--- src/rtl/tl_shrink_pkg.sv ---
`default_nettype none
//==============================================================================
// tl_shrink_pkg: TileLink opcodes, widths and beat-count helper for the source shrinker.
// Rev 1.0
//==============================================================================
package tl_shrink_pkg;

  localparam int TL_SLOTS      = 4;
  localparam int TL_IN_SRC_W   = 5;
  localparam int TL_OUT_SRC_W  = 2;
  localparam int TL_ADDR_W     = 31;
  localparam int TL_DATA_W     = 32;
  localparam int TL_SIZE_W     = 3;
  localparam int TL_BEAT_CNT_W = 6;

  localparam logic [2:0] TL_A_PUT_FULL        = 3'd0;
  localparam logic [2:0] TL_A_PUT_PARTIAL     = 3'd1;
  localparam logic [2:0] TL_A_GET             = 3'd4;
  localparam logic [2:0] TL_D_ACCESS_ACK      = 3'd0;
  localparam logic [2:0] TL_D_ACCESS_ACK_DATA = 3'd1;

  // Number of 4-byte beats carried by a message of 2**size bytes.
  function automatic logic [TL_BEAT_CNT_W-1:0] tl_beats(input logic [TL_SIZE_W-1:0] size);
    if (size <= TL_SIZE_W'(2)) return TL_BEAT_CNT_W'(1);
    return TL_BEAT_CNT_W'(1) << (size - TL_SIZE_W'(2));
  endfunction

endpackage
`default_nettype wire

--- src/rtl/tl_shrink_slot_alloc.sv ---
`default_nettype none
//==============================================================================
// tl_shrink_slot_alloc: in-flight valid vector with lowest-free-slot encoder.
// Rev 1.0
//==============================================================================
module tl_shrink_slot_alloc #(
  parameter int SLOTS = 4,
  parameter int IDX_W = $clog2(SLOTS)
) (
  input  logic             clock,
  input  logic             reset_n,
  input  logic             i_set_en,
  input  logic [IDX_W-1:0] i_set_idx,
  input  logic             i_clr_en,
  input  logic [IDX_W-1:0] i_clr_idx,
  output logic [SLOTS-1:0] o_valid,
  output logic [IDX_W-1:0] o_free_idx,
  output logic             o_free_any
);

  logic [SLOTS-1:0] r_valid;
  logic [IDX_W-1:0] w_free_idx;

  // Set is applied after clear so an allocation always wins.
  always_ff @(posedge clock or negedge reset_n) begin
    if (!reset_n) begin
      r_valid <= '0;
    end else begin
      if (i_clr_en) r_valid[i_clr_idx] <= 1'b0;
      if (i_set_en) r_valid[i_set_idx] <= 1'b1;
    end
  end

  always_comb begin
    w_free_idx = '0;
    for (int i = SLOTS - 1; i >= 0; i--) begin
      if (!r_valid[i]) w_free_idx = IDX_W'(i);
    end
  end

  assign o_valid    = r_valid;
  assign o_free_idx = w_free_idx;
  assign o_free_any = ~&r_valid;

endmodule
`default_nettype wire

--- src/rtl/tl_source_shrinker.sv ---
`default_nettype none
//==============================================================================
// tl_source_shrinker: maps wide TileLink A sources onto a small slot ID and restores them on D.
// Optional macro TL_SOURCE_SHRINK_CHECK_EN adds sticky err_stray and drops D beats to idle slots.
// Rev 1.0
//==============================================================================
module tl_source_shrinker
  import tl_shrink_pkg::*;
#(
  parameter int SLOTS     = TL_SLOTS,
  parameter int IN_SRC_W  = TL_IN_SRC_W,
  parameter int OUT_SRC_W = $clog2(SLOTS),
  parameter int ADDR_W    = TL_ADDR_W,
  parameter int DATA_W    = TL_DATA_W,
  parameter int SIZE_W    = TL_SIZE_W
) (
  input  logic                  clock,
  input  logic                  reset_n,
  input  logic                  in_a_valid,
  output logic                  in_a_ready,
  input  logic [2:0]            in_a_opcode,
  input  logic [2:0]            in_a_param,
  input  logic [SIZE_W-1:0]     in_a_size,
  input  logic [IN_SRC_W-1:0]   in_a_source,
  input  logic [ADDR_W-1:0]     in_a_address,
  input  logic [DATA_W/8-1:0]   in_a_mask,
  input  logic [DATA_W-1:0]     in_a_data,
  input  logic                  in_a_corrupt,
  output logic                  out_a_valid,
  input  logic                  out_a_ready,
  output logic [2:0]            out_a_opcode,
  output logic [2:0]            out_a_param,
  output logic [SIZE_W-1:0]     out_a_size,
  output logic [OUT_SRC_W-1:0]  out_a_source,
  output logic [ADDR_W-1:0]     out_a_address,
  output logic [DATA_W/8-1:0]   out_a_mask,
  output logic [DATA_W-1:0]     out_a_data,
  output logic                  out_a_corrupt,
  input  logic                  in_d_valid,
  output logic                  in_d_ready,
  input  logic [2:0]            in_d_opcode,
  input  logic [1:0]            in_d_param,
  input  logic [SIZE_W-1:0]     in_d_size,
  input  logic [OUT_SRC_W-1:0]  in_d_source,
  input  logic                  in_d_sink,
  input  logic                  in_d_denied,
  input  logic                  in_d_corrupt,
  input  logic [DATA_W-1:0]     in_d_data,
  output logic                  out_d_valid,
  input  logic                  out_d_ready,
  output logic [2:0]            out_d_opcode,
  output logic [1:0]            out_d_param,
  output logic [SIZE_W-1:0]     out_d_size,
  output logic [IN_SRC_W-1:0]   out_d_source,
  output logic                  out_d_sink,
  output logic                  out_d_denied,
  output logic                  out_d_corrupt,
  output logic [DATA_W-1:0]     out_d_data,
  output logic                  busy
`ifdef TL_SOURCE_SHRINK_CHECK_EN
  ,
  output logic                  err_stray
`endif
);

  logic [SLOTS-1:0]         w_valid;
  logic [OUT_SRC_W-1:0]     w_free_idx;
  logic                     w_free_any;
  logic                     w_a_gate, w_a_fire, w_alloc, w_a_multi;
  logic                     w_d_stray, w_d_fire, w_d_multi, w_d_last;
  logic                     r_a_locked;
  logic [OUT_SRC_W-1:0]     r_a_slot;
  logic [TL_BEAT_CNT_W-1:0] r_a_cnt;
  logic [TL_BEAT_CNT_W-1:0] r_d_cnt;
  logic [IN_SRC_W-1:0]      r_src_tab [SLOTS];

  tl_shrink_slot_alloc #(
    .SLOTS (SLOTS),
    .IDX_W (OUT_SRC_W)
  ) u_slot_alloc (
    .clock      (clock),
    .reset_n    (reset_n),
    .i_set_en   (w_alloc),
    .i_set_idx  (w_free_idx),
    .i_clr_en   (w_d_fire & w_d_last),
    .i_clr_idx  (in_d_source),
    .o_valid    (w_valid),
    .o_free_idx (w_free_idx),
    .o_free_any (w_free_any)
  );

  // A path: later beats of a locked burst bypass the free-slot gate.
  assign w_a_gate     = r_a_locked | w_free_any;
  assign out_a_valid  = in_a_valid & w_a_gate;
  assign in_a_ready   = out_a_ready & w_a_gate;
  assign out_a_source = r_a_locked ? r_a_slot : w_free_idx;
  assign w_a_fire     = in_a_valid & in_a_ready;
  assign w_alloc      = w_a_fire & ~r_a_locked;
  assign w_a_multi    = ((in_a_opcode == TL_A_PUT_FULL) || (in_a_opcode == TL_A_PUT_PARTIAL)) &&
                        (in_a_size > SIZE_W'(2));

  assign out_a_opcode  = in_a_opcode;
  assign out_a_param   = in_a_param;
  assign out_a_size    = in_a_size;
  assign out_a_address = in_a_address;
  assign out_a_mask    = in_a_mask;
  assign out_a_data    = in_a_data;
  assign out_a_corrupt = in_a_corrupt;

  always_ff @(posedge clock or negedge reset_n) begin
    if (!reset_n) begin
      r_a_locked <= 1'b0;
      r_a_slot   <= '0;
      r_a_cnt    <= '0;
    end else if (w_a_fire) begin
      if (r_a_locked) begin
        r_a_cnt <= r_a_cnt - TL_BEAT_CNT_W'(1);
        if (r_a_cnt == TL_BEAT_CNT_W'(1)) r_a_locked <= 1'b0;
      end else if (w_a_multi) begin
        r_a_locked <= 1'b1;
        r_a_slot   <= w_free_idx;
        r_a_cnt    <= tl_beats(in_a_size) - TL_BEAT_CNT_W'(1);
      end
    end
  end

  always_ff @(posedge clock) begin
    if (w_alloc) r_src_tab[w_free_idx] <= in_a_source;
  end

`ifdef TL_SOURCE_SHRINK_CHECK_EN
  logic r_err_stray;

  assign w_d_stray   = ~w_valid[in_d_source];
  assign out_d_valid = in_d_valid & ~w_d_stray;
  assign in_d_ready  = out_d_ready | w_d_stray;
  assign err_stray   = r_err_stray;

  always_ff @(posedge clock or negedge reset_n) begin
    if (!reset_n)                    r_err_stray <= 1'b0;
    else if (in_d_valid & w_d_stray) r_err_stray <= 1'b1;
  end
`else
  assign w_d_stray   = 1'b0;
  assign out_d_valid = in_d_valid;
  assign in_d_ready  = out_d_ready;
`endif

  assign w_d_fire  = in_d_valid & in_d_ready & ~w_d_stray;
  assign w_d_multi = (in_d_opcode == TL_D_ACCESS_ACK_DATA) && (in_d_size > SIZE_W'(2));
  assign w_d_last  = (r_d_cnt == '0) ? ~w_d_multi : (r_d_cnt == TL_BEAT_CNT_W'(1));

  always_ff @(posedge clock or negedge reset_n) begin
    if (!reset_n) begin
      r_d_cnt <= '0;
    end else if (w_d_fire) begin
      if (r_d_cnt == '0) begin
        if (w_d_multi) r_d_cnt <= tl_beats(in_d_size) - TL_BEAT_CNT_W'(1);
      end else begin
        r_d_cnt <= r_d_cnt - TL_BEAT_CNT_W'(1);
      end
    end
  end

  assign out_d_source  = r_src_tab[in_d_source];
  assign out_d_opcode  = in_d_opcode;
  assign out_d_param   = in_d_param;
  assign out_d_size    = in_d_size;
  assign out_d_sink    = in_d_sink;
  assign out_d_denied  = in_d_denied;
  assign out_d_corrupt = in_d_corrupt;
  assign out_d_data    = in_d_data;
  assign busy          = |w_valid;

endmodule
`default_nettype wire

--- config.mk ---
export PLATFORM = asap7
export DESIGN_NAME = tl_source_shrinker
export DESIGN_NICKNAME = d
export VERILOG_FILES = /design/src/rtl/tl_shrink_pkg.sv /design/src/rtl/tl_shrink_slot_alloc.sv /design/src/rtl/tl_source_shrinker.sv
export SDC_FILE = /design/constraint.sdc
export NUM_CORES = 1
export LEC_CHECK = 0
export BUFFER_PORTS_ARGS = -buffer_cell BUFx4_ASAP7_75t_R
export CAP_MARGIN = 25
export CELL_PAD_IN_SITES_DETAIL_PLACEMENT = 1
export CELL_PAD_IN_SITES_GLOBAL_PLACEMENT = 1
export CORE_MARGIN = 1
export CORE_UTILIZATION = 31
export CORNER = BC
export CTS_BUF_LIST = BUFx2_ASAP7_75t_R BUFx4_ASAP7_75t_R BUFx8_ASAP7_75t_R
export DETAILED_ROUTE_END_ITERATION = 16
export GPL_TIMING_DRIVEN = 0
export PLACE_DENSITY_LB_ADDON = 0.1
export REMOVE_ABC_BUFFERS = 1
export SLEW_MARGIN = 20
export SYNTH_ARGS = -nofsm -noshare
export SYNTH_HDL_FRONTEND = slang
export SYNTH_SLANG_ARGS = --single-unit
--- constraint.sdc ---
# times in ps, capacitances in fF
create_clock -name clock -period 380 [get_ports clock]
set_input_delay 38 -clock clock [delete_from_list [all_inputs] [get_ports clock]]
set_output_delay 38 -clock clock [all_outputs]
set_load 1 [all_outputs]
# After elaboration in Yosys (flattened, before gate mapping)
# Memory sizes are Yosys's and may differ from the RTL's.
# Index checks and enable logic that the tools add are counted.
# word_totals
n_memories	1
input_bits	133
ram_bits	20
output_inout_bits	132
ff_bits	19
latchBits	0
rom_bits	0
# op_classes
multipliers	0
shifts	2
n_eq_ne	5
bitwise_logic	12
n_div	0
reduce_logical	14
order_cmp	8
add_sub_neg	6
n_mux	39
# mem_list
name	depth	word_bits	rd	rd_clocked_by_memory_dff	write_ports	line	source
r_src_tab	4	5	1	0	1	tl_source_shrinker.sv:75	logic [IN_SRC_W-1:0] r_src_tab [SLOTS];
# ops
operator	count
$mux W6	14
$sub A6 B1 Y6 const B	4
$mux W1	16
$eq A6 B1 Y1 const B	2
$shl A1 B3 Y6 const A	2
$mux W2	5
$mux W4	2
$and A1 B1 Y1	6
$eq A3 B1 Y1 const B	2
$gt A3 B2 Y1 const B	2
$le A3 B2 Y1 const B	2
$logic_not A6 Y1	1
$lt A2 B3 Y1 const B	2
$sub A3 B2 Y3 const B	2
$and A4 B4 Y4	1
$demux W1 S2	2
$ge A2 B1 Y1 const B	2
$logic_and A1 B1 Y1	4
$not A4 Y4	1
$or A4 B4 Y4	1
$reduce_and A2 Y1	2
$reduce_and A4 Y1	1
$reduce_or A4 Y1	1
$logic_not A3 Y1	1
other kinds (7)	8

# Depth between registers and ports, before layout
# Gate-level depths: netlist of the first run.
# logic_depth
depth_word	13
mapped_depth	6
mapped_depth_nobuf	4

# Cells and area by module
# A second synthesis of the first run with hierarchy kept.
# unflattened
cells_unflattened	383
hier_area_um2	43.142
# modules_own_cells
mod	seq_area_each_um2	area_per_inst_um2	instances	cells_per_inst
tl_source_shrinker	11.518	39.847	1	357
tl_shrink_slot_alloc	1.516	3.295	1	26

# Least setup slack after synthesis of the first run
# Ideal clock, no wire load.
# synth_path
path_type	flip-flop to flip-flop
start	register u_slot_alloc.r_valid[0] (netlist: u_slot_alloc.o_valid[0])
end	register r_a_cnt[3]
arrival_ps	164.8
required_time_ps	364.4
period_less_slack_ps	180.4
path_stages_with_launch	7
slack_ps	199.6
n_path_buf	2
cell_sequence	DFFASRHQNx1 -> BUFx6f -> OR4x1 -> OA211x2 -> BUFx6f -> OA211x2 -> OAI22x1
# synth_between
elab_chain_cells	6
# synth_lines
element	line	source
from (decl)	tl_shrink_slot_alloc.sv:21	logic [SLOTS-1:0] r_valid;
from (signal assigned)	tl_shrink_slot_alloc.sv:27	r_valid <= '0;
from (signal, indexed assignment)	tl_shrink_slot_alloc.sv:29	if (i_clr_en) r_valid[i_clr_idx] <= 1'b0;
from (signal, indexed assignment)	tl_shrink_slot_alloc.sv:30	if (i_set_en) r_valid[i_set_idx] <= 1'b1;
$reduce_and A4 Y1	tl_shrink_slot_alloc.sv:43	assign o_free_any = ~&r_valid;
$logic_not A1 Y1	tl_shrink_slot_alloc.sv:43	
$or A1 B1 Y1	tl_source_shrinker.sv:93	assign w_a_gate = r_a_locked | w_free_any;
$and A1 B1 Y1	tl_source_shrinker.sv:95	assign in_a_ready = out_a_ready & w_a_gate;
$and A1 B1 Y1	tl_source_shrinker.sv:97	assign w_a_fire = in_a_valid & in_a_ready;
$reduce_and A2 Y1 (no source line)	--	
to (signal assigned)	tl_source_shrinker.sv:117	r_a_cnt <= r_a_cnt - TL_BEAT_CNT_W'(1);
to (signal assigned)	tl_source_shrinker.sv:122	r_a_cnt <= tl_beats(in_a_size) - TL_BEAT_CNT_W'(1);
to (decl)	tl_source_shrinker.sv:73	logic [TL_BEAT_CNT_W-1:0] r_a_cnt;
# Every way passes these cells.
# A chain may end at the register's enable or synchronous reset.

# Final worst setup path of the first run
# layout_path
start	register r_a_locked
end	output in_a_ready
# layout_between
elab_chain_cells	2
# layout_lines
element	line	source
from (decl)	tl_source_shrinker.sv:71	logic r_a_locked;
from (signal assigned)	tl_source_shrinker.sv:112	r_a_locked <= 1'b0;
from (signal assigned)	tl_source_shrinker.sv:118	if (r_a_cnt == TL_BEAT_CNT_W'(1)) r_a_locked <= 1'b0;
from (signal assigned)	tl_source_shrinker.sv:120	r_a_locked <= 1'b1;
$or A1 B1 Y1	tl_source_shrinker.sv:93	
$and A1 B1 Y1	tl_source_shrinker.sv:95	
to (decl)	tl_source_shrinker.sv:20	output logic in_a_ready,
# Every way passes these cells.

==> out/qor.csv, run 1 <==
stage;metric;value;unit
final_layout;nFillCells;723;
yosys;seq_area_frac_synth;0.3223;
sta;finalCritPeriodShare;0.7239;
clock_tree;cts_root_buffer;BUFx4;
yosys;syn_inst;360;
grt;grt_max_degree;20;
route;drc;0;
final_layout;drive_above_1_share;0.3355;
route;m2Wirelength;352;µm
sta;fin_crit;275.1;ps
clock_tree;post_cts_resized;0;
pwr;peakVddDrop;0.001907;V
final_layout;stdcell_area;39.69;µm²
clock_tree;clkLatencyLatePin;44;ps
critical_path;cp_cell_sequence;INVx1, OR2x4, AND2x2, BUFx4;
flow_run;cap_violations;0;
floorplanning;start_util;0.3130;
critical_path;cp_data_arrival_time;237;ps
yosys;synth_top_area_cell;BUFx2;
critical_path;cp-end-kind;primary output;
route;routed_wl;2168;µm
critical_path;path_class;register to primary output;
final_layout;utilization;0.3072;
route;avgRoutedWirePerCell;5.631;µm
final_layout;multi_input_area;16.46;µm²
critical_path;start_kind;register;
placement;hpwl;1980;µm
yosys;synthDistinctLibCells;32;
critical_path;worst_ep_required_time;342;ps
final_layout;num_antenna_cells;0;
hold_path;min_path_type;input pin to asynchronous set/reset pin;
critical_path;worst-path-max-fanout;13;
run_status;status;complete, no violations;
floorplanning;pin_count;265;
sta;tns;0;ps
floorplanning;design.die.area;180.2;µm²
sta;rsz0062_at_grt;false;
route;drt-initial-drc-count;20;
sta;slew_headroom;0.7243;
clock_tree;clkTransAtPathRegs;20;ps
sta;fmax;3635;MHz
placement;io_buffers;46;
route;ant_nets;0;
grt;grt_pass1_vias;2400;
grt;globalRouteTotalUtil;0.1439;
yosys;synth_area_leaders;BUFx2, DFFASRHQNx1, DFFHQNx1, AO21x1, NOR2x1;
clock_tree;numCtsBuffers;5;
route;dr.pass1.iters;3;
yosys;synth.avg_cell_area;0.1123;µm²
grt;grt_pass1_wl;2633;µm
critical_path;slowest_delay;79;ps
clock_tree;cts.htree.levels;2;
yosys;yosysWarnings;1;
placement;gp_congestion;0.7847;
grt;grt-ovfl-total;0;
route;via_per_inst;6.810;
placement;placedCellCount;376;
yosys;synth_top_area_frac;0.2343;
sta;final-hold-violation-count;0;
route;dr_wl_m3;315;µm
pwr;total_power;443.9;µW
sta;slew_violations;0;
sta;skew;2.588;ps
placement;dpl_cell_area;38.61;µm²
floorplanning;die_h;13.42;µm
final_layout;seqCellArea;13.03;µm²
critical_path;crit_path_top_delay_cell;DFFASRHQNx1;
route;vias;2622;
clock_tree;cts_tree;built;
clock_tree;cts_sinks;39;
yosys;synth_area;40.45;µm²
clock_tree;clk_path_buf_depth;2;
yosys;yosys_register_bits;39;
sta;setup_viol;0;
floorplanning;rows;42;
sta;worst_pin_slew;88.24;ps
final_layout;fin_cells;385;
floorplanning;core;129.2;µm²
route;wl_m4;731;µm
final_layout;final_nets;433;
pwr;p_leak;23.04;nW
floorplanning;fp.dieW;13.42;µm
pwr;power.density;11180;nW/µm²
final_layout;area_delta_synth_final;-1.875;%
==> cells by family (layout without fill, tap and decap cells) <==
family | after synthesis | count (layout) | share of synthesized area
flops | 39 | 39 | 0.3223
other cells | 1 | 19 | 0.001081
compound gates | 82 | 82 | 0.2217
simple gates | 79 | 79 | 0.1813
buf+inv | 158 | 81 | 0.2696
xor+xnor | 1 | 1 | 0.003965
==> metrics by stage <==
stage               hold slack [ps]  setup slack (ps)
finish                        6.869             104.9
global route                  8.662             92.59
CTS                           8.983             103.0
detailed placement            42.04             152.7
global placement              41.89             151.4
floorplan                     21.10             175.0
==> cells in the final DEF (no fill, tap or decap), types with 9 or more instances in the layout <==
cell type	n
AND2x2	9
AO21x1	26
BUFx4	51
DFFASRHQNx1	19
DFFHQNx1	20
INVx1	26
NAND2x1	16
NOR2x1	23
OA211x2	13
OA21x2	10
OAI21x1	10
TIEHIx1	19
==> critical path: cells and delay by family, from the launching register on <==
kind	cells	cell delay, ps
buffers and inverters	2	64
DFF	1	79
and+or+nand+nor	2	48
==> cell type report <==
| class | count | share of cell area |
|---|---|---|
| Multi-Input combinational cell | 162 | 0.4148 |
| Tap cell | 84 | 0.06172 |
| Inverter | 26 | 0.02866 |
| Clock buffer | 5 | 0.01286 |
| Clock inverter | 3 | 0.01249 |
| Timing Repair Buffer | 47 | 0.1201 |
| Sequential cell | 39 | 0.3284 |
| Tie cell | 19 | 0.02094 |
==> synth_stat cells (all sizes together) <==
library cell  number
BUF              132
AO21              27
INV               26
NOR2              23
DFFHQN            20
DFFASRHQN         19
NAND2             17
OA211             13
OA21              10
OAI21             10
AND2               9
AOI21              8
OR2                8
AND3               6
AND4               5
AO32               5
AOI22              4
AND5               3
OAI22              3
OR3                3
OR4                3
AO22               1
NAND3              1
OA31               1
OR5                1
TIEHI              1
XNOR2              1
==> timing repair <==
action,in CTS,in global routing
setup buffers,0,0
endpoints found under the hold margin,8,0
hold buffers,1,0
==> power by group <==
part	switching [mW]	total, mW	internal (mW)
clock	0.0630	0.101	0.0378
combinational	0.0551	0.117	0.0622
sequential	0.0407	0.226	0.185
total	0.159	0.444	0.285
==> layer usage <==
layer | global-route usage | vias to the layer above | part of all wire
M5 | 0.2814 | 16 | 0.33
M2 | 0.1278 | 1325 | 0.16
M4 | 0.2671 | 172 | 0.34
M6 | 0.03952 | 6 | 0.029
M3 | 0.08822 | 170 | 0.15
M7 | 0 | - | 0
M1 | - | 933 | -
==> final timing paths <==
check	start	endpoint	slack (ps)	cells after the start
max	r_a_locked	in_a_ready	105	4
min	reset_n	r_a_cnt[3]	7	2
max reg2reg	r_a_locked	r_a_cnt[3]	153	4
min reg2reg	r_a_slot[0]	r_a_slot[0]	42	1
max in group asynchronous	reset_n	u_slot_alloc.o_valid[0]	357	2
min in group clock	in_a_source[3]	r_src_tab[0][3]	13	2
==> sequential cells by signal (all words and copies together) (netlist names) <==
name / flops
r_a_cnt: 6
r_a_locked: 1
r_a_slot: 2
r_d_cnt: 6
r_src_tab: 20
u_slot_alloc.o_valid: 4
No activity file was read; power rests on OpenSTA's default activity.
==> run 2, diff against run 1 <==
--- a/config.mk
+++ b/config.mk
@@ -10,7 +10,7 @@
 export CELL_PAD_IN_SITES_DETAIL_PLACEMENT = 1
 export CELL_PAD_IN_SITES_GLOBAL_PLACEMENT = 1
 export CORE_MARGIN = 1
-export CORE_UTILIZATION = 31
+export CORE_UTILIZATION = 26
 export CORNER = BC
 export CTS_BUF_LIST = BUFx2_ASAP7_75t_R BUFx4_ASAP7_75t_R BUFx8_ASAP7_75t_R
 export DETAILED_ROUTE_END_ITERATION = 16
==> constraint.sdc (replaced) <==
# times in ps, capacitances in fF
create_clock -name clock -period 245 [get_ports clock]
set_input_delay 24.5 -clock clock [delete_from_list [all_inputs] [get_ports clock]]
set_output_delay 24.5 -clock clock [all_outputs]
set_load 1 [all_outputs]
==> out/qor.csv, run 2 (synthesis gave the netlist of run 1 again) <==
stage;metric;value;unit;change
critical_path;r2r_start;r_a_locked;;
sta;skew;2.544;ps;-0.04448 ps
sta;tns;0;ps;unchanged
critical_path;cp_data_arrival_time;204;ps;-33 ps
route;vias;2672;;+1.9%
final_layout;multi_input_area;16.46;µm²;unchanged
floorplanning;start_util;0.2680;;-0.04500
run_status;status;complete, no violations;;
critical_path;worst_ep_required_time;221;ps;-122 ps
sta;slew_headroom;0.7275;;+0.003248
critical_path;r2r_end;u_slot_alloc.o_valid[3];;
placement;gp_congestion;0.7148;;-8.9%
pwr;peakVddDrop;0.002800;V;+47%
route;avgRoutedWirePerCell;5.451;µm;-3.2%
pwr;p_leak;23.39;nW;+1.5%
route;via_per_inst;6.697;;-1.7%
critical_path;cp-end-kind;primary output;;
floorplanning;die_h;14.47;µm;+7.8%
critical_path;crit_path_top_delay_cell;DFFASRHQNx1;;
critical_path;path_class;register to primary output;;
placement;hpwl;1966;µm;-0.73%
clock_tree;clkTransAtPathRegs;18;ps;-2 ps
route;drc;0;;unchanged
clock_tree;cts_sinks;39;;unchanged
sta;slew_violations;0;;unchanged
route;m2Wirelength;367;µm;+4.3%
final_layout;seqCellArea;13.03;µm²;unchanged
final_layout;num_antenna_cells;0;;unchanged
final_layout;final_nets;441;;+1.8%
sta;finalCritPeriodShare;0.9315;;
sta;final-hold-violation-count;0;;unchanged
final_layout;final_cell_mix;BUFx4, INVx1, AO21x1;;
route;dr.pass1.iters;3;;unchanged
sta;fin_crit;228.2;ps;
route;drt-initial-drc-count;72;;+260%
clock_tree;clk_path_buf_depth;2;;unchanged
final_layout;stdcell_area;40.20;µm²;+1.3%
final_layout;top_regs;r_src_tab x20, r_a_cnt x6, r_d_cnt x6;;
hold_path;min_path_type;input pin to register;;
clock_tree;numCtsBuffers;5;;unchanged
critical_path;start_kind;register;;
pwr;power.density;16990;nW/µm²;+52%
floorplanning;fp.dieW;14.47;µm;+7.8%
route;ant_nets;0;;unchanged
route;routed_wl;2175;µm;+0.32%
final_layout;largest_register_ff_count;20;;unchanged
final_layout;nFillCells;823;;+14%
final_layout;regMostFlops;r_src_tab;;
sta;setup_viol;0;;unchanged
route;dr_wl_m3;329;µm;+4.4%
sta;holdWs;8.586;ps;+1.717 ps
critical_path;r2r_slack;34;ps;-119 ps
clock_tree;cts.htree.levels;2;;unchanged
floorplanning;core;150.9;µm²;+17%
critical_path;cp-endpoint;out_a_valid;;
critical_path;worst-path-max-fanout;9;;-4
clock_tree;clkLatencyLatePin;43;ps;about the same
critical_path;slowest_delay;64;ps;-15 ps
critical_path;cp_cell_sequence;OR4x1, OR2x4, AND2x2, BUFx4;;
placement;io_buffers;46;;unchanged
clock_tree;cts_root_buffer;BUFx4;;
sta;rsz0062_at_grt;false;;
placement;dpl_cell_area;38.78;µm²;+0.45%
flow_run;cap_violations;0;;unchanged
floorplanning;rows;45;;+7.1%
critical_path;startpoint;u_slot_alloc.o_valid[0];;
floorplanning;design.die.area;209.4;µm²;+16%
critical_path;reg2reg_depth;5;;+1
grt;grt-ovfl-total;0;;unchanged
clock_tree;post_cts_resized;0;;unchanged
sta;worst_pin_slew;87.20;ps;-1.039 ps
final_layout;area_delta_synth_final;-0.6129;%;
final_layout;mostFrequentLayoutCell;BUFx4;;
grt;grt_pass1_vias;2506;;+4.4%
grt;grt_pass1_wl;2676;µm;+1.6%
final_layout;drive_above_1_share;0.3528;;+0.01720
grt;grt_max_degree;20;;unchanged
route;wl_m4;789;µm;+7.9%
sta;fmax;4382;MHz;
grt;globalRouteTotalUtil;0.1242;;-0.01977
clock_tree;cts_tree;built;;
floorplanning;pin_count;265;;unchanged
run 2: worst min path at each step:
| stage | from | endpoint | depth (start not counted) |
|---|---|---|---|
| floorplan | reset_n | r_a_cnt[0] | 0 |
| global placement | reset_n | r_a_cnt[4] | 1 |
| detailed placement | reset_n | r_a_cnt[4] | 1 |
| CTS | in_a_size[1] | r_a_cnt[3] | 3 |
| global route | out_a_ready | u_slot_alloc.o_valid[0] | 3 |
| finish | out_a_ready | u_slot_alloc.o_valid[0] | 3 |
run 2: worst max-delay path, delay by kind of cell, from the launching register on:
family / cells / cell delay (ps)
AND/OR/NAND/NOR: 3 / 78
buffers and inverters: 1 / 18
flip-flops: 1 / 64
run 2: what timing repair did:
item | 4_1_cts | 5_1_grt
endpoints found under the hold margin | 25 | 2
hold buffers | 6 | 2
setup endpoints to repair | 3 | 0
setup buffers | 1 | 0
run 2: per-layer routing:
layer,track usage,part of all wire,vias up
M7,0,0,-
M6,0.05433,0.046,4
M5,0.1967,0.27,24
M4,0.2508,0.36,169
M3,0.07999,0.15,184
M2,0.1153,0.17,1342
M1,-,-,949
run 2: report_power, final:
part           switching [mW]  internal, mW  leakage, nW
sequential             0.0630         0.287         4.75
clock                  0.0899        0.0590        0.538
combinational          0.0853        0.0983         18.1
total                   0.238         0.445         23.4
run 2: final cells by class:
class	count	share of cell area
flip-flops and latches	39	0.3243
repair buffers	55	0.1335
inverters	26	0.02829
clock inverters	2	0.003990
multi-input cells	162	0.4095
tie cells	19	0.02067
well taps	90	0.06529
clock buffers	6	0.01451
run 2: metrics by stage:
step,power [mW],util,setup WS (ps),std cells
floorplan,0.4810,-,39.99,246
global placement,0.5405,0.2570,15.80,382
detailed placement,0.5400,0.2570,15.93,382
CTS,0.6865,0.2654,14.39,397
global route,0.7078,0.2664,8.958,399
finish,0.6830,0.2664,16.79,399
==> run 3, diff against run 2 <==
--- a/config.mk
+++ b/config.mk
@@ -5,12 +5,13 @@
 export SDC_FILE = /design/constraint.sdc
 export NUM_CORES = 1
 export LEC_CHECK = 0
+export ABC_AREA = 1
 export BUFFER_PORTS_ARGS = -buffer_cell BUFx4_ASAP7_75t_R
 export CAP_MARGIN = 25
 export CELL_PAD_IN_SITES_DETAIL_PLACEMENT = 1
 export CELL_PAD_IN_SITES_GLOBAL_PLACEMENT = 1
 export CORE_MARGIN = 1
-export CORE_UTILIZATION = 26
+export CORE_UTILIZATION = 27
 export CORNER = BC
 export CTS_BUF_LIST = BUFx2_ASAP7_75t_R BUFx4_ASAP7_75t_R BUFx8_ASAP7_75t_R
 export DETAILED_ROUTE_END_ITERATION = 16
==> out/qor.csv, run 3 <==
stage;metric;value;unit;change
final_layout;top_regs;r_src_tab x20, r_a_cnt x6, r_d_cnt x6;;
final_layout;nFillCells;904;;+9.8%
floorplanning;fp.dieW;15.02;µm;+3.8%
sta;finalCritPeriodShare;0.9438;;+0.01234
sta;skew;3.206;ps;+0.6617 ps
sta;worst_pin_slew;103.5;ps;+16.32 ps
final_layout;final_nets;502;;+14%
route;avgRoutedWirePerCell;4.685;µm;-14%
floorplanning;start_util;0.2785;;+0.01044
clock_tree;numCtsBuffers;5;;unchanged
critical_path;worst-path-max-fanout;7;;-2
route;wl_m4;808;µm;+2.4%
yosys;yosysMostFrequentCell;BUFx2;;
grt;globalRouteTotalUtil;0.1161;;-0.008057
placement;gp_congestion;0.6803;;-4.8%
floorplanning;pin_count;265;;unchanged
yosys;yosys_register_bits;39;;unchanged
clock_tree;cts_root_buffer;BUFx4;;
placement;io_buffers;46;;unchanged
sta;fin_crit;231.2;ps;+3.024 ps
pwr;power.density;31460;nW/µm²;+85%
route;drc;0;;unchanged
yosys;synth_area;45.80;µm²;+13%
sta;final-hold-violation-count;0;;unchanged
clock_tree;clk_path_buf_depth;2;;unchanged
grt;grt_pass1_vias;2754;;+9.9%
clock_tree;cts_sinks;39;;unchanged
critical_path;start_kind;register;;
yosys;synth.avg_cell_area;0.1093;µm²;-2.7%
route;drt-initial-drc-count;34;;-53%
yosys;ys_top_cells_by_count;BUFx2, INVx1, OAI21x1;;
pwr;peakVddDrop;0.003916;V;+40%
yosys;seq_area_frac_synth;0.2846;;-0.03766
placement;hpwl;1970;µm;+0.20%
yosys;async_flop_share;0.4872;;unchanged
clock_tree;clkTransAtPathRegs;20;ps;about the same
final_layout;mostFrequentLayoutCell;INVx1;;
route;ant_nets;0;;unchanged
clock_tree;post_cts_resized;0;;unchanged
grt;grt_max_degree;20;;unchanged
critical_path;cp-end-kind;primary output;;
sta;rsz0062_at_grt;false;;
sta;setup_viol;0;;unchanged
yosys;synth_area_leaders;BUFx2, DFFASRHQNx1, DFFHQNx1, OAI21x1, NAND2x1;;
critical_path;cp_data_arrival_time;207;ps;+3 ps
yosys;yosysWarnings;1;;unchanged
route;routed_wl;2174;µm;about the same
critical_path;path_class;register to primary output;;
clock_tree;cts.htree.levels;2;;unchanged
yosys;synth_top_area_frac;0.1990;;-0.03534
yosys;synthFlopType;DFFHQNx1;;
grt;grt_pass1_wl;2751;µm;+2.8%
placement;placedCellCount;448;;+17%
final_layout;regMostFlops;r_src_tab;;
final_layout;utilization;0.2787;;+0.01235
route;dr.pass1.iters;3;;unchanged
critical_path;r2r_slack;27;ps;-7 ps
floorplanning;core;164.5;µm²;+9.0%
route;vias;2894;;+8.3%
run_status;status;complete, no violations;;
hold_path;min_path_type;input pin to register;;
flow_run;cap_violations;0;;unchanged
floorplanning;design.die.area;225.7;µm²;+7.8%
route;via_per_inst;6.237;;-6.9%
yosys;syn_inst;419;;+16%
sta;fmax;4325;MHz;-1.3%
floorplanning;rows;47;;+4.4%
critical_path;worst_ep_required_time;221;ps;about the same
route;m2Wirelength;391;µm;+6.5%
floorplanning;die_h;15.02;µm;+3.8%
final_layout;largest_register_ff_count;20;;unchanged
final_layout;num_antenna_cells;0;;unchanged
final_layout;final_cell_mix;INVx1, BUFx4, OAI21x1;;
pwr;p_leak;23.46;nW;+0.29%
sta;fin_ws;13.77;ps;-3.024 ps
grt;grt-ovfl-total;0;;unchanged
final_layout;fin_cells;464;;+16%
sta;slew_violations;0;;unchanged
clock_tree;cts_tree;built;;
yosys;synth_top_area_cell;BUFx2;;
route;dr_wl_m3;376;µm;+14%
clock_tree;clkLatencyLatePin;44;ps;about the same
final_layout;area_delta_synth_final;0.09499;%;
final_layout;drive_above_1_share;0.2324;;-0.1203
sta;tns;0;ps;unchanged
sta;slew_headroom;0.6765;;-0.05100
placement;dp_slack;-6.597;ps;-22.53 ps
yosys;synthDistinctLibCells;28;;-13%
-- run 3: changes by cell type in the layout (fill, tap and decap cells not counted), sizes merged, moves of 5 or more --
cell | before | now
OA21 | 10 | 4
NAND3 | 1 | 7
AO32 | 5 | 0
OAI21 | 10 | 47
NAND2 | 17 | 48
NOR3 | 0 | 9
INV | 28 | 58
OA211 | 13 | 0
AO21 | 27 | 22
-- run 3: worst paths after layout --
check | startpoint | to | cells past startpoint
worst max-delay path | u_slot_alloc.o_valid[3] | out_a_source[0] | 6
worst min-delay path | in_d_size[1] | r_d_cnt[3] | 3
worst max register to register | u_slot_alloc.o_valid[1] | r_src_tab[1][1] | 6
worst min register to register | r_src_tab[3][3] | r_src_tab[3][3] | 3
max in group asynchronous | reset_n | u_slot_alloc.o_valid[3] | 3
min in group asynchronous | reset_n | u_slot_alloc.o_valid[0] | 3
-- run 3: report_power, final --
part,internal (mW),switching (mW)
combinational,0.318,0.445
sequential,0.417,0.112
clock,0.0560,0.0951
total,0.790,0.652
-- run 3: metrics by stage --
step / area, µm² / total power, mW / hold slack [ps]
after floorplan: 37.06 / 1.152 / 7.597
after global placement: 44.50 / 1.301 / 32.82
after detailed placement: 44.50 / 1.305 / 33.02
after CTS: 45.84 / 1.460 / 1.768
after global routing: 45.84 / 1.510 / 1.140
final: 45.84 / 1.442 / 2.485
-- run 3: per-layer routing --
layer	global-route usage	share of wire
M2	0.1155	0.18
M3	0.08699	0.17
M4	0.2411	0.37
M5	0.1453	0.22
M6	0.06066	0.057
M7	0	0
-- run 3: what timing repair did --
| action | CTS | global route |
|---|---|---|
| hold endpoints to repair | 24 | 0 |
| endpoints found under the setup margin | 17 | 0 |
| setup buffers | 1 | 0 |
| hold buffers | 7 | 0 |
-- run 3: area by class of cell --
type / count / area (µm²) / area share
Clock buffer: 5 / 0.5103 / 0.01113
Tie cell: 19 / 0.8311 / 0.01813
Clock inverter: 3 / 0.2333 / 0.005089
Multi-Input combinational cell: 195 / 20.73 / 0.4523
Timing Repair Buffer: 54 / 5.293 / 0.1155
Tap cell: 94 / 2.741 / 0.05980
Inverter: 55 / 2.464 / 0.05375
Sequential cell: 39 / 13.03 / 0.2844
-- run 3: logic make-up (layout without fill, tap and decap cells) --
family | count (synthesis) | in the layout | synth area share
AOI/OAI and AO/OA | 87 | 87 | 0.2095
DFF | 39 | 39 | 0.2846
xor gates and xnor gates | 3 | 3 | 0.01051
other | 1 | 19 | 0.0009551
and+or+nand+nor | 105 | 105 | 0.2327
buffers and inverters | 184 | 117 | 0.2617
-- run 3: critical path, stage by stage, from the launching register on --
cell	delay (ps)
DFFASRHQNx1	53
INVx1	15
NOR2x1	12
OAI21x1	26
INVx1	19
AO21x1	19
BUFx4	18
